File: config.mk
export PLATFORM = ihp-sg13g2
export DESIGN_NAME = fu_sequencer_flat
export DESIGN_NICKNAME = d
export VERILOG_FILES = /design/src/rtl/fu_seq_pkg.sv /design/src/rtl/fu_sequencer_if.sv /design/src/rtl/fu_regfile.sv /design/src/rtl/fu_sequencer.sv /design/src/flat_wrapper.sv
export SDC_FILE = /design/constraint.sdc
export NUM_CORES = 1
export LEC_CHECK = 0
export BUFFER_PORTS_ARGS = -buffer_cell sg13g2_buf_2
export CAP_MARGIN = 20
export CORE_ASPECT_RATIO = 1.1
export CORE_MARGIN = 20
export CORE_UTILIZATION = 40
export CTS_CLUSTER_SIZE = 4
export DETAILED_ROUTE_END_ITERATION = 16
export SYNTH_ARGS = -nofsm -noshare
export SYNTH_HDL_FRONTEND = slang
export SYNTH_HIERARCHICAL = 1
export SYNTH_SLANG_ARGS = --single-unit
File: constraint.sdc
create_clock -name clk -period 8.5 [get_ports clk]
set_input_delay 0.425 -clock clk [delete_from_list [all_inputs] [get_ports clk]]
set_output_delay 0.425 -clock clk [all_outputs]
set_load 0.1 [all_outputs]
File: src/rtl/fu_seq_pkg.sv
// Shared types and constants for the function-unit sequencer slice.
// The command record is latched once per op and drives both the regfile reads and the FU controls.
package fu_seq_pkg;

  localparam int NREG = 8;
  localparam int W    = 32;
  localparam int RIW  = 3;
  localparam int SHW  = 5;

  localparam int FLAG_V = 3;
  localparam int FLAG_C = 2;
  localparam int FLAG_N = 1;
  localparam int FLAG_Z = 0;

  typedef enum logic [1:0] {
    ST_IDLE = 2'd0,
    ST_READ = 2'd1,
    ST_EXEC = 2'd2,
    ST_DONE = 2'd3
  } state_e;

  typedef struct packed {
    logic           mf;
    logic [2:0]     sel;
    logic [SHW-1:0] shamt;
    logic           t;
    logic [RIW-1:0] ra;
    logic [RIW-1:0] rb;
    logic [RIW-1:0] rd;
    logic           wb;
  } cmd_s;

endpackage

File: src/rtl/fu_sequencer_if.sv
// Command, preload and FU-side signals of the sequencer.
// slave = sequencer view; master = command source plus FU instance.
interface fu_sequencer_if;
  import fu_seq_pkg::*;

  logic           cmd_valid;
  logic           cmd_ready;
  logic           cmd_mf;
  logic [2:0]     cmd_sel;
  logic [SHW-1:0] cmd_shamt;
  logic           cmd_t;
  logic [RIW-1:0] cmd_ra;
  logic [RIW-1:0] cmd_rb;
  logic [RIW-1:0] cmd_rd;
  logic           cmd_wb;

  logic           ld_valid;
  logic           ld_ready;
  logic [RIW-1:0] ld_addr;
  logic [W-1:0]   ld_data;

  logic [W-1:0]   fu_a;
  logic [W-1:0]   fu_b;
  logic [2:0]     fu_sel;
  logic [SHW-1:0] fu_shamt;
  logic           fu_t;
  logic           fu_mf;
  logic [W-1:0]   fu_out;
  logic           fu_v;
  logic           fu_c;
  logic           fu_n;
  logic           fu_z;

  logic           done;
  logic [W-1:0]   result;
  logic [3:0]     flags;

  modport slave (
    input  cmd_valid, cmd_mf, cmd_sel, cmd_shamt, cmd_t, cmd_ra, cmd_rb, cmd_rd, cmd_wb,
    output cmd_ready,
    input  ld_valid, ld_addr, ld_data,
    output ld_ready,
    output fu_a, fu_b, fu_sel, fu_shamt, fu_t, fu_mf,
    input  fu_out, fu_v, fu_c, fu_n, fu_z,
    output done, result, flags
  );

  modport master (
    output cmd_valid, cmd_mf, cmd_sel, cmd_shamt, cmd_t, cmd_ra, cmd_rb, cmd_rd, cmd_wb,
    input  cmd_ready,
    output ld_valid, ld_addr, ld_data,
    input  ld_ready,
    input  fu_a, fu_b, fu_sel, fu_shamt, fu_t, fu_mf,
    output fu_out, fu_v, fu_c, fu_n, fu_z,
    input  done, result, flags
  );

endinterface

File: src/rtl/fu_regfile.sv
// NREG x W register file: two async read ports, one sync write port.
// r0 is hardwired to zero on read and never written.
module fu_regfile
  import fu_seq_pkg::*;
(
  input  logic           clk,
  input  logic           reset,
  input  logic [RIW-1:0] i_ra_addr,
  input  logic [RIW-1:0] i_rb_addr,
  output logic [W-1:0]   o_ra_data,
  output logic [W-1:0]   o_rb_data,
  input  logic           i_we,
  input  logic [RIW-1:0] i_waddr,
  input  logic [W-1:0]   i_wdata
);

  logic [W-1:0] r_mem [NREG];

  always_ff @(posedge clk or posedge reset) begin
    if (reset) begin
      for (int i = 0; i < NREG; i++) begin
        r_mem[i] <= '0;
      end
    end else if (i_we && (i_waddr != '0)) begin
      r_mem[i_waddr] <= i_wdata;
    end
  end

  assign o_ra_data = (i_ra_addr == '0) ? '0 : r_mem[i_ra_addr];
  assign o_rb_data = (i_rb_addr == '0) ? '0 : r_mem[i_rb_addr];

endmodule

File: src/rtl/fu_sequencer.sv
// Four-state controller sequencing one op through the shared FU:
// latch command, read operands, capture result/flags with optional writeback, pulse done.
module fu_sequencer
  import fu_seq_pkg::*;
(
  input  logic           clk,
  input  logic           reset,
  fu_sequencer_if.slave  bus
);

  localparam logic [1:0] S_IDLE = ST_IDLE;
  localparam logic [1:0] S_READ = ST_READ;
  localparam logic [1:0] S_EXEC = ST_EXEC;
  localparam logic [1:0] S_DONE = ST_DONE;

  logic [1:0]     r_state;
  cmd_s           r_cmd;
  logic [W-1:0]   r_fu_a;
  logic [W-1:0]   r_fu_b;
  logic [2:0]     r_fu_sel;
  logic [SHW-1:0] r_fu_shamt;
  logic           r_fu_t;
  logic           r_fu_mf;
  logic [W-1:0]   r_result;
  logic [3:0]     r_flags;

  logic           w_cmd_ready;
  logic           w_ld_ready;
  logic           w_cmd_fire;
  logic           w_ld_fire;
  logic           w_wb_we;
  logic           w_we;
  logic [RIW-1:0] w_waddr;
  logic [W-1:0]   w_wdata;
  logic [W-1:0]   w_rd_a;
  logic [W-1:0]   w_rd_b;

  // Handshakes look only at state and cmd_valid so they never loop through the FU.
  assign w_cmd_ready = (r_state == S_IDLE);
  assign w_ld_ready  = (r_state == S_IDLE) && !bus.cmd_valid;
  assign w_cmd_fire  = bus.cmd_valid && w_cmd_ready;
  assign w_ld_fire   = bus.ld_valid && w_ld_ready;

  // Writeback and preload are mutually exclusive by state, so a simple priority mux suffices.
  assign w_wb_we = (r_state == S_EXEC) && r_cmd.wb;
  assign w_we    = w_wb_we || w_ld_fire;
  assign w_waddr = w_wb_we ? r_cmd.rd  : bus.ld_addr;
  assign w_wdata = w_wb_we ? bus.fu_out : bus.ld_data;

  fu_regfile u_regfile (
    .clk       (clk),
    .reset     (reset),
    .i_ra_addr (r_cmd.ra),
    .i_rb_addr (r_cmd.rb),
    .o_ra_data (w_rd_a),
    .o_rb_data (w_rd_b),
    .i_we      (w_we),
    .i_waddr   (w_waddr),
    .i_wdata   (w_wdata)
  );

  always_ff @(posedge clk or posedge reset) begin
    if (reset) begin
      r_state    <= S_IDLE;
      r_cmd      <= '0;
      r_fu_a     <= '0;
      r_fu_b     <= '0;
      r_fu_sel   <= '0;
      r_fu_shamt <= '0;
      r_fu_t     <= 1'b0;
      r_fu_mf    <= 1'b0;
      r_result   <= '0;
      r_flags    <= '0;
    end else begin
      case (r_state)
        S_IDLE: begin
          if (w_cmd_fire) begin
            r_cmd.mf    <= bus.cmd_mf;
            r_cmd.sel   <= bus.cmd_sel;
            r_cmd.shamt <= bus.cmd_shamt;
            r_cmd.t     <= bus.cmd_t;
            r_cmd.ra    <= bus.cmd_ra;
            r_cmd.rb    <= bus.cmd_rb;
            r_cmd.rd    <= bus.cmd_rd;
            r_cmd.wb    <= bus.cmd_wb;
            r_state     <= S_READ;
          end
        end
        S_READ: begin
          r_fu_a     <= w_rd_a;
          r_fu_b     <= w_rd_b;
          r_fu_sel   <= r_cmd.sel;
          r_fu_shamt <= r_cmd.shamt;
          r_fu_t     <= r_cmd.t;
          r_fu_mf    <= r_cmd.mf;
          r_state    <= S_EXEC;
        end
        S_EXEC: begin
          r_result        <= bus.fu_out;
          r_flags[FLAG_V] <= bus.fu_v;
          r_flags[FLAG_C] <= bus.fu_c;
          r_flags[FLAG_N] <= bus.fu_n;
          r_flags[FLAG_Z] <= bus.fu_z;
          r_state         <= S_DONE;
        end
        default: begin
          r_state <= S_IDLE;
        end
      endcase
    end
  end

  assign bus.cmd_ready = w_cmd_ready;
  assign bus.ld_ready  = w_ld_ready;
  assign bus.fu_a      = r_fu_a;
  assign bus.fu_b      = r_fu_b;
  assign bus.fu_sel    = r_fu_sel;
  assign bus.fu_shamt  = r_fu_shamt;
  assign bus.fu_t      = r_fu_t;
  assign bus.fu_mf     = r_fu_mf;
  assign bus.done      = (r_state == S_DONE);
  assign bus.result    = r_result;
  assign bus.flags     = r_flags;

endmodule
File: src/flat_wrapper.sv
// flat-port wrapper written by rule: the top's interface ports become plain ports
module fu_sequencer_flat import fu_seq_pkg::*;
  (clk, reset, bus_cmd_valid, bus_cmd_mf, bus_cmd_sel, bus_cmd_shamt, bus_cmd_t, bus_cmd_ra, bus_cmd_rb, bus_cmd_rd, bus_cmd_wb, bus_cmd_ready, bus_ld_valid, bus_ld_addr, bus_ld_data, bus_ld_ready, bus_fu_a, bus_fu_b, bus_fu_sel, bus_fu_shamt, bus_fu_t, bus_fu_mf, bus_fu_out, bus_fu_v, bus_fu_c, bus_fu_n, bus_fu_z, bus_done, bus_result, bus_flags);
  fu_sequencer_if bus_i ();
  input  logic clk;
  input  logic reset;
  input wire logic [$bits(bus_i.cmd_valid)-1:0] bus_cmd_valid;
  input wire logic [$bits(bus_i.cmd_mf)-1:0] bus_cmd_mf;
  input wire logic [$bits(bus_i.cmd_sel)-1:0] bus_cmd_sel;
  input wire logic [$bits(bus_i.cmd_shamt)-1:0] bus_cmd_shamt;
  input wire logic [$bits(bus_i.cmd_t)-1:0] bus_cmd_t;
  input wire logic [$bits(bus_i.cmd_ra)-1:0] bus_cmd_ra;
  input wire logic [$bits(bus_i.cmd_rb)-1:0] bus_cmd_rb;
  input wire logic [$bits(bus_i.cmd_rd)-1:0] bus_cmd_rd;
  input wire logic [$bits(bus_i.cmd_wb)-1:0] bus_cmd_wb;
  output wire logic [$bits(bus_i.cmd_ready)-1:0] bus_cmd_ready;
  input wire logic [$bits(bus_i.ld_valid)-1:0] bus_ld_valid;
  input wire logic [$bits(bus_i.ld_addr)-1:0] bus_ld_addr;
  input wire logic [$bits(bus_i.ld_data)-1:0] bus_ld_data;
  output wire logic [$bits(bus_i.ld_ready)-1:0] bus_ld_ready;
  output wire logic [$bits(bus_i.fu_a)-1:0] bus_fu_a;
  output wire logic [$bits(bus_i.fu_b)-1:0] bus_fu_b;
  output wire logic [$bits(bus_i.fu_sel)-1:0] bus_fu_sel;
  output wire logic [$bits(bus_i.fu_shamt)-1:0] bus_fu_shamt;
  output wire logic [$bits(bus_i.fu_t)-1:0] bus_fu_t;
  output wire logic [$bits(bus_i.fu_mf)-1:0] bus_fu_mf;
  input wire logic [$bits(bus_i.fu_out)-1:0] bus_fu_out;
  input wire logic [$bits(bus_i.fu_v)-1:0] bus_fu_v;
  input wire logic [$bits(bus_i.fu_c)-1:0] bus_fu_c;
  input wire logic [$bits(bus_i.fu_n)-1:0] bus_fu_n;
  input wire logic [$bits(bus_i.fu_z)-1:0] bus_fu_z;
  output wire logic [$bits(bus_i.done)-1:0] bus_done;
  output wire logic [$bits(bus_i.result)-1:0] bus_result;
  output wire logic [$bits(bus_i.flags)-1:0] bus_flags;
  assign bus_i.cmd_valid = bus_cmd_valid;
  assign bus_i.cmd_mf = bus_cmd_mf;
  assign bus_i.cmd_sel = bus_cmd_sel;
  assign bus_i.cmd_shamt = bus_cmd_shamt;
  assign bus_i.cmd_t = bus_cmd_t;
  assign bus_i.cmd_ra = bus_cmd_ra;
  assign bus_i.cmd_rb = bus_cmd_rb;
  assign bus_i.cmd_rd = bus_cmd_rd;
  assign bus_i.cmd_wb = bus_cmd_wb;
  assign bus_cmd_ready = bus_i.cmd_ready;
  assign bus_i.ld_valid = bus_ld_valid;
  assign bus_i.ld_addr = bus_ld_addr;
  assign bus_i.ld_data = bus_ld_data;
  assign bus_ld_ready = bus_i.ld_ready;
  assign bus_fu_a = bus_i.fu_a;
  assign bus_fu_b = bus_i.fu_b;
  assign bus_fu_sel = bus_i.fu_sel;
  assign bus_fu_shamt = bus_i.fu_shamt;
  assign bus_fu_t = bus_i.fu_t;
  assign bus_fu_mf = bus_i.fu_mf;
  assign bus_i.fu_out = bus_fu_out;
  assign bus_i.fu_v = bus_fu_v;
  assign bus_i.fu_c = bus_fu_c;
  assign bus_i.fu_n = bus_fu_n;
  assign bus_i.fu_z = bus_fu_z;
  assign bus_done = bus_i.done;
  assign bus_result = bus_i.result;
  assign bus_flags = bus_i.flags;
  fu_sequencer u_core (.clk(clk), .reset(reset), .bus(bus_i));
endmodule
== After elaboration in Yosys (flattened, before gate mapping) ==
Cells that the tools add are included.
Storage, ports and cells
  output and inout port bits: 113
  latch bits: 0
  flip-flop bits (word level): 388
  bits in read-only memories: 0
  input bits: 95
  logic and storage cells: 64
  memories kept: 0
  memory bits (writable): 0
Cells by class
  shift operators: 0
  bitwise gates (word level): 3
  muxes and demuxes: 15
  reduce and logical (&&, ||, !) cells: 13
  add/sub/neg operators: 0
  $lt $le $gt $ge: 4
  div/mod/pow operators: 0
  multiply operators: 0
  equality and inequality tests: 4
Operators by type and width (count)
  $bwmux 256: 1
  $mux 32: 8
  $bmux 32 s3: 2
  $demux 32 s3: 1
  $ge 4x4->1 const B: 3
  $not 3->4: 3
  $logic_and 1x1->1: 6
  $logic_not 3->1: 2
  $pmux 2 s3: 1
  $eq 2x2->1 const B: 2
  $lt 4x1->1 const B: 1
  $mux 3: 1
  $reduce_bool 3->1: 1
  $eq 2x1->1 const B: 1
  $logic_not 2->1: 1
  $mux 2: 1
  $ne 2x2->1 const B: 1
  $reduce_and 2->1: 1
  $logic_not 1->1: 1
  $logic_or 1x1->1: 1

== Depth between registers and ports, before layout ==
Gate-level depths: netlist of run 1.
  depth after elaboration: 9
  gate-level depth with buffers: 9
  depth with buffers taken out: 6

== Modules after synthesis ==
The synthesis of run 1 kept the hierarchy.
By module, submodules not included
  fu_regfile: instances 1, sequential area each 10973.5 µm², cells an instance 1048, area each 22144.8 µm²
  fu_sequencer: instances 1, sequential area each 6466.5 µm², cells an instance 329, area each 9961.0 µm²

== Least setup slack after synthesis of run 1 ==
OpenSTA, ideal clock, no wires.
  path type: in2out
  start: input port bus_cmd_valid
  end: output port bus_ld_ready
  stages: 1
  arrival: 1.343 ns
  required time: 8.075 ns
  path buffers: 0
  path slack: 6.732 ns
  path through: nor3_1
On the way
  longest elaborated chain between the ends: 2
RTL lines
  start, declared: line flat_wrapper.sv:7  | input wire logic [$bits(bus_i.cmd_valid)-1:0] bus_cmd_valid;
  $logic_not 1->1: line fu_sequencer.sv:40  | assign w_ld_ready = (r_state == S_IDLE) && !bus.cmd_valid;
  $logic_and 1x1->1: line fu_sequencer.sv:40
  end, declared: line flat_wrapper.sv:20  | output wire logic [$bits(bus_i.ld_ready)-1:0] bus_ld_ready;
No other way between the ends.

== Final worst setup path of run 1 ==
  start: register u_core.r_state[1]
  end: register u_core/u_regfile/r_mem[202] in the netlist's numbering
On the way
  longest elaborated chain between the ends: 9
  elaborated cells between the ends (all ways): 17
  classes of those cells: 2 x order compare; 1 x eq/ne; 5 x mux; 1 x bitwise; 8 x reduce/logical
RTL lines
  start, declared: line fu_sequencer.sv:16  | logic [1:0] r_state;
  start signal, assigned: line fu_sequencer.sv:64  | r_state <= S_IDLE;
  start signal, assigned: line fu_sequencer.sv:86  | r_state <= S_READ;
  start signal, assigned: line fu_sequencer.sv:96  | r_state <= S_EXEC;
  $eq 2x2->1 (*): line fu_sequencer.sv:45  | assign w_wb_we = (r_state == S_EXEC) && r_cmd.wb;
  $logic_and 1x1->1 (*): line fu_sequencer.sv:45
  $mux 3 (*): line fu_sequencer.sv:47  | assign w_waddr = w_wb_we ? r_cmd.rd : bus.ld_addr;
  named net u_core.w_waddr[2]: line fu_sequencer.sv:33  | logic [RIW-1:0] w_waddr;
  $not 3->4 (not written as such): line fu_regfile.sv:25  | r_mem[i_waddr] <= i_wdata;
  $ge 4x4->1 (not written as such) or $lt 4x1->1 (tied branches): line fu_regfile.sv:25
  $logic_and 1x1->1 (not written as such): line fu_regfile.sv:25
  $mux 32 (not written as such): line fu_regfile.sv:25
  $demux 32 s3: line fu_regfile.sv:25
  $bwmux 256: line fu_regfile.sv:25
  end signal, assigned by index: line fu_regfile.sv:25
  end, declared: line fu_regfile.sv:17  | logic [W-1:0] r_mem [NREG];
Mark *: on every way through the listed nets, which the timed path passes. The rest lies on a longest branch.
A chain may end at the register's enable or synchronous reset.

==> results of run 1 <==
placed cells by master, fill, tap and decap left out:
cell type	n
a221oi_1	128
a22oi_1	1
and2_1	3
and3_1	2
buf_1	201
buf_16	113
buf_2	207
dfrbpq_1	356
inv_1	2
inv_2	2
mux2_1	449
mux2_2	4
nand2_1	1
nand2_2	1
nand2b_1	130
nand3_1	1
nand3b_1	1
nand4_1	2
nor2_1	3
nor2_2	1
nor2b_1	4
nor2b_2	2
nor3_1	1
nor3_2	2
o21ai_1	128
where the power goes:
group          switching, µW  total [µW]  internal (µW)
sequential               368        3780           3410
combinational           2010        3260           1240
clock                    688        2610           1920
logic make-up after synthesis:
| family | share of synthesized area (%) |
|---|---|
| compound gates | 9.44 |
| buf+inv | 6.17 |
| flops | 54.3 |
| mux | 25.6 |
| simple gates | 4.45 |
state kept, by name, indices dropped and copies added (netlist names):
register / count
u_core/u_regfile/r_mem: 224
u_core/bus.fu_b: 32
u_core/bus.flags: 4
u_core/bus.fu_shamt: 5
u_core/bus.result: 32
u_core/r_state: 2
u_core/bus.fu_mf: 1
u_core/bus.fu_a: 32
u_core/r_cmd: 20
u_core/bus.fu_sel: 3
u_core/bus.fu_t: 1
stage by stage:
stage                     hold WS [ns]  instance area (µm²)
after global routing             0.244                38600
after floorplan                  0.298                32100
after detailed placement         0.308                33500
after global placement           0.307                33500
final                            0.294                38600
after CTS                        0.239                38600
worst max-delay path: cells and delay by family (launching register included):
kind                   cells  cell delay (ns)
buffers and inverters      5             1.10
multiplexers               2             0.43
flip-flops                 1             0.26
AND/OR/NAND/NOR            2             0.80
worst paths after layout:
| kind | start | endpoint | depth (start not counted) |
|---|---|---|---|
| min | bus_cmd_rb[1] | u_core/r_cmd[5] | 2 |
| max | u_core/r_state[1] | u_core/u_regfile/r_mem[202] | 9 |
| min in group asynchronous | reset | u_core/u_regfile/r_mem[156] | 2 |
| max in group asynchronous | reset | u_core/u_regfile/r_mem[16] | 9 |
| max reg2reg | u_core/r_state[1] | u_core/u_regfile/r_mem[202] | 9 |
| min reg2reg | u_core/bus.fu_a[17] | u_core/bus.fu_a[17] | 1 |
per-layer routing:
layer / share of wire [%] / wire, µm / GRT usage (%) / vias up
Metal2: 51 / 35600 / 20.8 / 5869
Metal1: - / - / - / 6106
Metal5: 0.090 / 63 / 0 / -
Metal4: 2.6 / 1850 / 0.169 / 11
Metal3: 47 / 32700 / 14.3 / 290
layout make-up:
class / count / area (µm²)
Clock buffer: 113 / 5130
Fill cell: 4178 / 39900
Sequential cell: 356 / 17400
Inverter: 4 / 25.4
Timing Repair Buffer: 408 / 3340
Multi-Input combinational cell: 864 / 12700
==> flow_summary.yaml, run 1 <==
critical_path:
  rrSetupSlack_ns: 5.79
  cp_slowest_stage_delay_ns: 0.51
  end_kind: "register"
  crit_slowest_cell: "nand3b_1"
  critPathKind: "reg2reg"
  worstPathRequired_ns: 8.70
  crit_path_frequent_cell: "buf_1"
  cp.arrival_ns: 2.91
  crit_chain: "nand3b_1 > buf_1 > mux2_1 > inv_2 > nand4_1 > buf_1 > buf_1 > buf_1 > mux2_1"
  cp-start-kind: "register"
  crit_fanout: 8
route:
  drtPass1Iterations: 5
  drt.antenna.violating_nets: 0
  wl_per_cell_um: 40.2
  via_per_inst: 7.03
  vias: 12276
  drtIter0Drc: 757
  wirelength_um: 70200
  remaining_drc_errors: 0
die:
  design.core.area_um2: 78500
  placement_rows: 77
  initial_core_util_pct: 40.9
  die_h_um: 337
  die_area_um2: 105000
  die_w_um: 310
  ios: 208
  num_tap_cells: 0
sta:
  worst_slack_ns: 5.79
  rsz0062_at_grt: "false"
  fin_skew_ns: 0.00877
  hold_viol_final: 0
  fmax_ghz: 0.369
  drv_fanout: 1
  finalCritPeriodShare_pct: 31.9
  period_minus_slack_ns: 2.71
  slew_violations: 0
  maxSlewHeadroom_pct: 78.0
  fin_setup_tns_ns: 0
  worst-slew-pin-transition_ns: 0.553
  setup_viol_count_final: 0
clock_network:
  cts_made_buffers: 106
  cts.htree.levels: 4
  cts_tree: "done"
  clock_latency_ns: 0.32
  cts-resized-gates: 0
  cts_sinks: 356
  hold_buffers: 0
  cts_buffer_depth: 3
  cts.clk_slew.worst_paths_ns: 0.02
  cts_setup_buffers: 0
  root_buffer: "buf_16"
synthesis:
  synthCells: 1377
  yosysSeqAreaShare_pct: 54.3
  synthTopCellsByArea: "dfrbpq_1 (54%), mux2_1 (25%), a221oi_1 (5.8%)"
  syn_nets: 1472
  yosysWarnings: 5
  synth_common_cells: "mux2_1 (449), dfrbpq_1 (356), nand2b_1 (130)"
  synth-main-ff-cell: "dfrbpq_1"
  avgSynthCellArea_um2: 23.3
  synth_area_leader_cell: "dfrbpq_1"
  yosysMostFrequentCell: "mux2_1"
  synth-seq-cells: 356
  yosysTopAreaCellShare_pct: 54.3
  ys_types: 26
  netlist_area_um2: 32100
placed_design:
  gp_congestion: 0.564
  port_buffers: 207
  place_inst: 1632
  dp_slack_ns: 5.78
  hpwlAfterDp_um: 53100
power:
  powerDensity_nw_per_um2: 250
  leakage_uw: 2.85
  vdd_drop_max_uv: 3720
  total_power_uw: 9640
worst_hold_path:
  min-delay-path-class: "in2reg"
layout:
  fin_util_pct: 49.2
  drive_above_1_share_pct: 19.0
  final_cells: 1745
  syn_to_final_growth_pct: 20.3
  antenna_cells: 0
  nets: 1835
global_routing:
  grt_usage_pct: 8.64
  overflow: 0
  antenna_found_initial: 0
  grt_pass1_wl_um: 104000
  grt_max_degree: 17
  grt_pass1_vias: 13046
status:
  status: "finished with violations"
  violations: "max-fanout violations"
run:
  maxCapViolations: 0
Power figures use the tool's default switching activity.
==> run 2: changes to the inputs <==
==> constraint.sdc (replaced) <==
create_clock -name clk -period 2.8 [get_ports clk]
set_input_delay 0.14 -clock clk [delete_from_list [all_inputs] [get_ports clk]]
set_output_delay 0.14 -clock clk [all_outputs]
set_load 0.1 [all_outputs]
==> run 2 against run 1 <==
  * Routed wire length increased by 3.5%
  * The run still ends with max-fanout violations unresolved
  * Sequential share of layout area decreased by 1.3 points
  * Global-route usage increased by 0.30 points
  * Maximum frequency increased by 30%
  * Non-clock buffer count increased by 82
  * Critical path type unchanged
  * Sequential cell count unchanged
  * Clock skew decreased by 0.0017 ns
  * Register-to-register slack got worse by 5.1 ns
  * Sequential power increased to 3.0 times the previous value
  * Via count increased by 4.1%
  * Critical path depth decreased by 2
  * Hold slack got worse by 0.24 ns
==> flow_summary.yaml, run 2 (synthesis gave the netlist of run 1 again) <==
global_routing:
  overflow: 0
  grt_max_degree: 17
  grt_pass1_wl_um: 106000
  antenna_found_initial: 0
  grt_pass1_vias: 13326
  grt_usage_pct: 8.93
critical_path:
  cp_slowest_stage_delay_ns: 0.37
  cp.arrival_ns: 2.29
  crit_path_frequent_cell: "buf_1"
  cp-start-kind: "register"
  cp_num_cells: 7
  critical_path_buf_inv_count: 3
  end_kind: "register"
  crit_fanout: 8
  crit_chain: "nand3b_1 > buf_1 > mux2_1 > inv_2 > nor3_2 > buf_1 > mux2_2"
  crit_slowest_cell: "nor3_2"
  reg2reg_depth: 7
  cp_top_family: "buffers and inverters"
  worstPathRequired_ns: 3.00
  critPathKind: "reg2reg"
clock_network:
  root_buffer: "buf_16"
  cts_buffer_depth: 3
  cts-resized-gates: 0
  cts.clk_slew.worst_paths_ns: 0.02
  cts_made_buffers: 106
  hold_buffers: 55
  cts_sinks: 356
  cts.htree.levels: 4
  cts_tree: "done"
  cts_setup_buffers: 0
  clock_latency_ns: 0.33
layout:
  antenna_cells: 0
  nets: 1917
  drive_above_1_share_pct: 18.9
  fin_area_um2: 39700
  layout_common_cells: "mux2_1 (449), dfrbpq_1 (356), buf_2 (218), buf_1 (216), nand2b_1 (130)"
  final_cells: 1827
  top_register: "u_core/u_regfile/r_mem"
  final_common_cell: "mux2_1"
  fin_util_pct: 50.6
  syn_to_final_growth_pct: 23.8
  largest_reg_flops: 224
power:
  vdd_drop_max_uv: 9330
  powerDensity_nw_per_um2: 740
  leakage_uw: 2.81
die:
  ios: 208
  design.core.area_um2: 78500
  die_w_um: 310
  num_tap_cells: 0
  placement_rows: 77
  initial_core_util_pct: 40.9
  die_area_um2: 105000
  die_h_um: 337
placed_design:
  hpwlAfterDp_um: 53800
  place_area_um2: 33700
  place_inst: 1659
  port_buffers: 207
  dp_slack_ns: 0.728
  gp_congestion: 0.559
route:
  remaining_drc_errors: 0
  wl_metal2_um: 35800
  metal3_length_um: 33900
  route.metal4.wl_um: 2920
  drtPass1Iterations: 4
  wirelength_um: 72700
  drtIter0Drc: 665
  vias: 12777
  wl_per_cell_um: 39.8
  drt.antenna.violating_nets: 0
  via_per_inst: 6.99
sta:
  fin_setup_tns_ns: 0
  worst-slew-pin-transition_ns: 0.627
  fin_skew_ns: 0.00709
  finalCritPeriodShare_pct: 74.4
  maxSlewHeadroom_pct: 75.0
  setup_viol_count_final: 0
  slew_violations: 0
  hold_viol_final: 0
  period_minus_slack_ns: 2.08
  fmax_ghz: 0.480
  worst_slack_ns: 0.716
  rsz0062_at_grt: "false"
  drv_fanout: 1
worst_hold_path:
  hold_depth: 3
  min-delay-path-class: "in2reg"
status:
  status: "finished with violations"
  violations: "max-fanout violations"
run:
  maxCapViolations: 0
## run 2: final cells by class
cell class	instances	area, µm²
fill	4049	38800
sequential	356	17400
multi-input combinational	864	12700
clock buffer	113	5130
timing repair buffer	490	4460
inverter	4	27.2
## run 2: worst register-to-register path: cells and delay by family, from the launching register on
kind,cells,stage delay (ns)
flip-flops,1,0.26
multiplexers,2,0.49
buffers and inverters,3,0.64
AND/OR/NAND/NOR,2,0.57
## run 2: layer usage
metal   track usage, %  vias to the layer above  share of wire (%)
Metal1               -                     6277                  -
Metal2            21.3                     6082                 49
Metal3            14.8                      412                 47
Metal4           0.375                        6                4.0
Metal5               0                        -              0.017
## run 2: final timing paths
kind                                       start                     endpoint  slack [ns]
min                                bus_cmd_valid            u_core/r_state[0]        0.06
max                            u_core/r_state[1]  u_core/u_regfile/r_mem[158]        0.72
min in group asynchronous                  reset          u_core/bus.flags[1]        0.20
max in group asynchronous                  reset   u_core/u_regfile/r_mem[17]        1.79
max reg2reg                    u_core/r_state[1]  u_core/u_regfile/r_mem[158]        0.72
min reg2reg                u_core/bus.result[27]        u_core/bus.result[27]        0.31
## run 2: through the flow
stage / total power (µW) / hold WS, ns
after floorplan: 19300 / 0.270
after global placement: 21300 / 0.306
after detailed placement: 21500 / 0.307
after CTS: 29500 / 0.00682
after global routing: 30500 / 0.0240
final: 29400 / 0.0574
## run 2: power by group
group	internal (µW)	switching, µW
combinational	3850	6120
clock	5830	2100
sequential	10300	1140
==> run 3: changes to the inputs <==
--- a/config.mk
+++ b/config.mk
@@ -5,6 +5,7 @@
 export SDC_FILE = /design/constraint.sdc
 export NUM_CORES = 1
 export LEC_CHECK = 0
+export ABC_AREA = 1
 export BUFFER_PORTS_ARGS = -buffer_cell sg13g2_buf_2
 export CAP_MARGIN = 20
 export CORE_ASPECT_RATIO = 1.1
==> constraint.sdc (replaced) <==
create_clock -name clk -period 1.8 [get_ports clk]
set_input_delay 0.09 -clock clk [delete_from_list [all_inputs] [get_ports clk]]
set_output_delay 0.09 -clock clk [all_outputs]
set_load 0.1 [all_outputs]
==> run 3 against run 2 <==
  * The flow still finishes with violations (max-fanout violations)
  * Critical path depth rose by 3
  * Clock skew up 0.0013 ns
  * Utilization shrank 2.7 points
  * Synthesized cell count grew 100%
  * Setup slack got worse by 0.55 ns
  * Clock power increased by 55%
  * Via count grew 44%
  * Register-to-register slack worse by 0.55 ns
  * Die area up 17%
  * Count of clock-buffer cells in the layout unchanged
  * Largest power group unchanged
  * Highest routed layer unchanged
==> flow_summary.yaml, run 3 <==
die:
  num_tap_cells: 0
  ios: 208
  initial_core_util_pct: 40.5
  die_h_um: 365
  placement_rows: 85
  die_area_um2: 122000
  die_w_um: 336
  design.core.area_um2: 94800
synthesis:
  synth_area_leader_cell: "dfrbpq_1"
  yosysMostFrequentCell: "nand2_1"
  synth-seq-cells: 356
  avgSynthCellArea_um2: 13.9
  yosysSeqAreaShare_pct: 45.4
  ys_types: 23
  yosysWarnings: 5
  synthTopCellsByArea: "dfrbpq_1 (45%), nand2_1 (22%), o21ai_1 (7.9%)"
  netlist_area_um2: 38400
  synthCells: 2766
  synth_common_cells: "nand2_1 (1,182), dfrbpq_1 (356), o21ai_1 (334)"
  synth-main-ff-cell: "dfrbpq_1"
  yosysTopAreaCellShare_pct: 45.4
  syn_nets: 2861
status:
  status: "finished with violations"
  violations: "max-fanout violations"
sta:
  setup_viol_count_final: 0
  finalCritPeriodShare_pct: 90.9
  maxSlewHeadroom_pct: 86.5
  fin_setup_tns_ns: 0
  period_minus_slack_ns: 1.64
  fmax_ghz: 0.611
  hold_viol_final: 0
  worst-slew-pin-transition_ns: 0.339
  rsz0062_at_grt: "false"
  slew_violations: 0
  fin_skew_ns: 0.00835
  drv_fanout: 1
global_routing:
  overflow: 0
  grt_pass1_vias: 18586
  grt_max_degree: 17
  grt_pass1_wl_um: 129000
  grt_usage_pct: 9.02
  antenna_found_initial: 0
layout:
  syn_to_final_growth_pct: 18.2
  top_register: "u_core/u_regfile/r_mem"
  fin_util_pct: 47.9
  largest_reg_flops: 224
  final_cells: 3313
  final_common_cell: "nand2_1"
  nets: 3403
  layout_common_cells: "nand2_1 (1,182), dfrbpq_1 (356), o21ai_1 (334), buf_1 (294), nor2_1 (256)"
  fin_area_um2: 45400
  drive_above_1_share_pct: 16.9
  antenna_cells: 0
power:
  vdd_drop_max_uv: 45200
  powerDensity_nw_per_um2: 955
  leakage_uw: 3.40
clock_network:
  cts.clk_slew.worst_paths_ns: 0.02
  cts_buffer_depth: 3
  cts_made_buffers: 106
  cts_setup_buffers: 0
  cts_tree: "done"
  cts_sinks: 356
  clock_latency_ns: 0.33
  root_buffer: "buf_16"
  cts.htree.levels: 4
critical_path:
  worstPathRequired_ns: 1.98
  rrSetupSlack_ns: 0.16
  cp.arrival_ns: 1.82
  end_kind: "register"
  critPathKind: "reg2reg"
  cp-start-kind: "register"
  crit_fanout: 8
route:
  drt.antenna.violating_nets: 0
  wl_per_cell_um: 25.7
  drtIter0Drc: 772
  vias: 18366
  drtPass1Iterations: 4
  via_per_inst: 5.54
  wirelength_um: 85200
  remaining_drc_errors: 0
worst_hold_path:
  min-delay-path-class: "in2reg"
placed_design:
  port_buffers: 207
  place_area_um2: 39300
  gp_congestion: 0.560
  place_inst: 3140
  hpwlAfterDp_um: 66200
run:
  maxCapViolations: 0
run 3: cell count changes in the layout (fill, tap and decap cells not counted), moves of 128 or more:
cell      previous run  this run
nand2_1              1      1182
mux2_1             449         0
nor2_1               3       256
inv_1                1       208
o21ai_1            128       334
nand2_2              1       168
a221oi_1           128         0
run 3: critical path, stage by stage, from the launching register on:
cell and delay (ns):
dfrbpq_1 0.25, inv_2 0.05, nand3_1 0.23, nand2_1 0.10, nand2_1 0.14, nand2_1 0.10, nand2b_1 0.18, buf_8 0.14
buf_1 0.17, nand2_1 0.09, o21ai_1 0.05
run 3: where the power goes:
part / internal (µW) / switching, µW / total [µW]
logic: 4150 / 10000 / 14200
clock network: 9070 / 3240 / 12300
registers: 15400 / 1470 / 16900
total: 28600 / 14700 / 43400
run 3: path summary, 6_finish.rpt:
kind	end	from	cells after the start
max	u_core/u_regfile/r_mem[41]	u_core/r_state[0]	10
min	u_core/u_regfile/r_mem[11]	bus_ld_data[11]	5
max reg2reg	u_core/u_regfile/r_mem[41]	u_core/r_state[0]	10
min reg2reg	u_core/r_cmd[17]	u_core/r_cmd[17]	2
max in group asynchronous	u_core/r_cmd[6]	reset	4
min in group asynchronous	u_core/u_regfile/r_mem[164]	reset	3
run 3: cells by family (layout without fill, tap and decap cells):
family / count (synthesis) / count (layout) / synth area share [%]
AND/OR/NAND/NOR: 1676 / 1676 / 33.6
buffers and inverters: 397 / 944 / 13.0
AO/OA/AOI/OAI: 337 / 337 / 7.97
flip-flops: 356 / 356 / 45.4
run 3: repair_timing:
action                     in CTS  in global routing
hold endpoints to repair       60                  0
hold buffers                   60                  0
resized for setup               0                  1
setup endpoints to repair       0                  7
run 3: metal layers:
| layer | part of all wire (%) | GRT usage [%] | up-vias | wire [µm] |
|---|---|---|---|---|
| Metal3 | 50 | 16.3 | 270 | 42500 |
| Metal4 | 1.8 | 0 | 2 | 1570 |
| Metal5 | 0.0059 | 0 | - | 5 |
| Metal2 | 48 | 20.1 | 8240 | 41100 |
| Metal1 | - | - | 9854 | - |
run 3: area by class of cell:
| cell class | instances | area, µm² |
|---|---|---|
| inverter | 217 | 1270 |
| clock buffer | 113 | 5130 |
| timing repair buffer | 614 | 5590 |
| multi-input combinational | 2013 | 16000 |
| fill | 5642 | 49400 |
| sequential | 356 | 17400 |
run 3: per-stage QoR:
step / total power [µW] / setup slack (ns) / hold slack, ns
floorplan: 28800 / 0.279 / 0.200
global placement: 30800 / 0.231 / 0.266
detailed placement: 31000 / 0.181 / 0.266
CTS: 43500 / 0.134 / 0.00311
global route: 45600 / 0.0426 / 0.0384
finish: 43400 / 0.163 / 0.0589
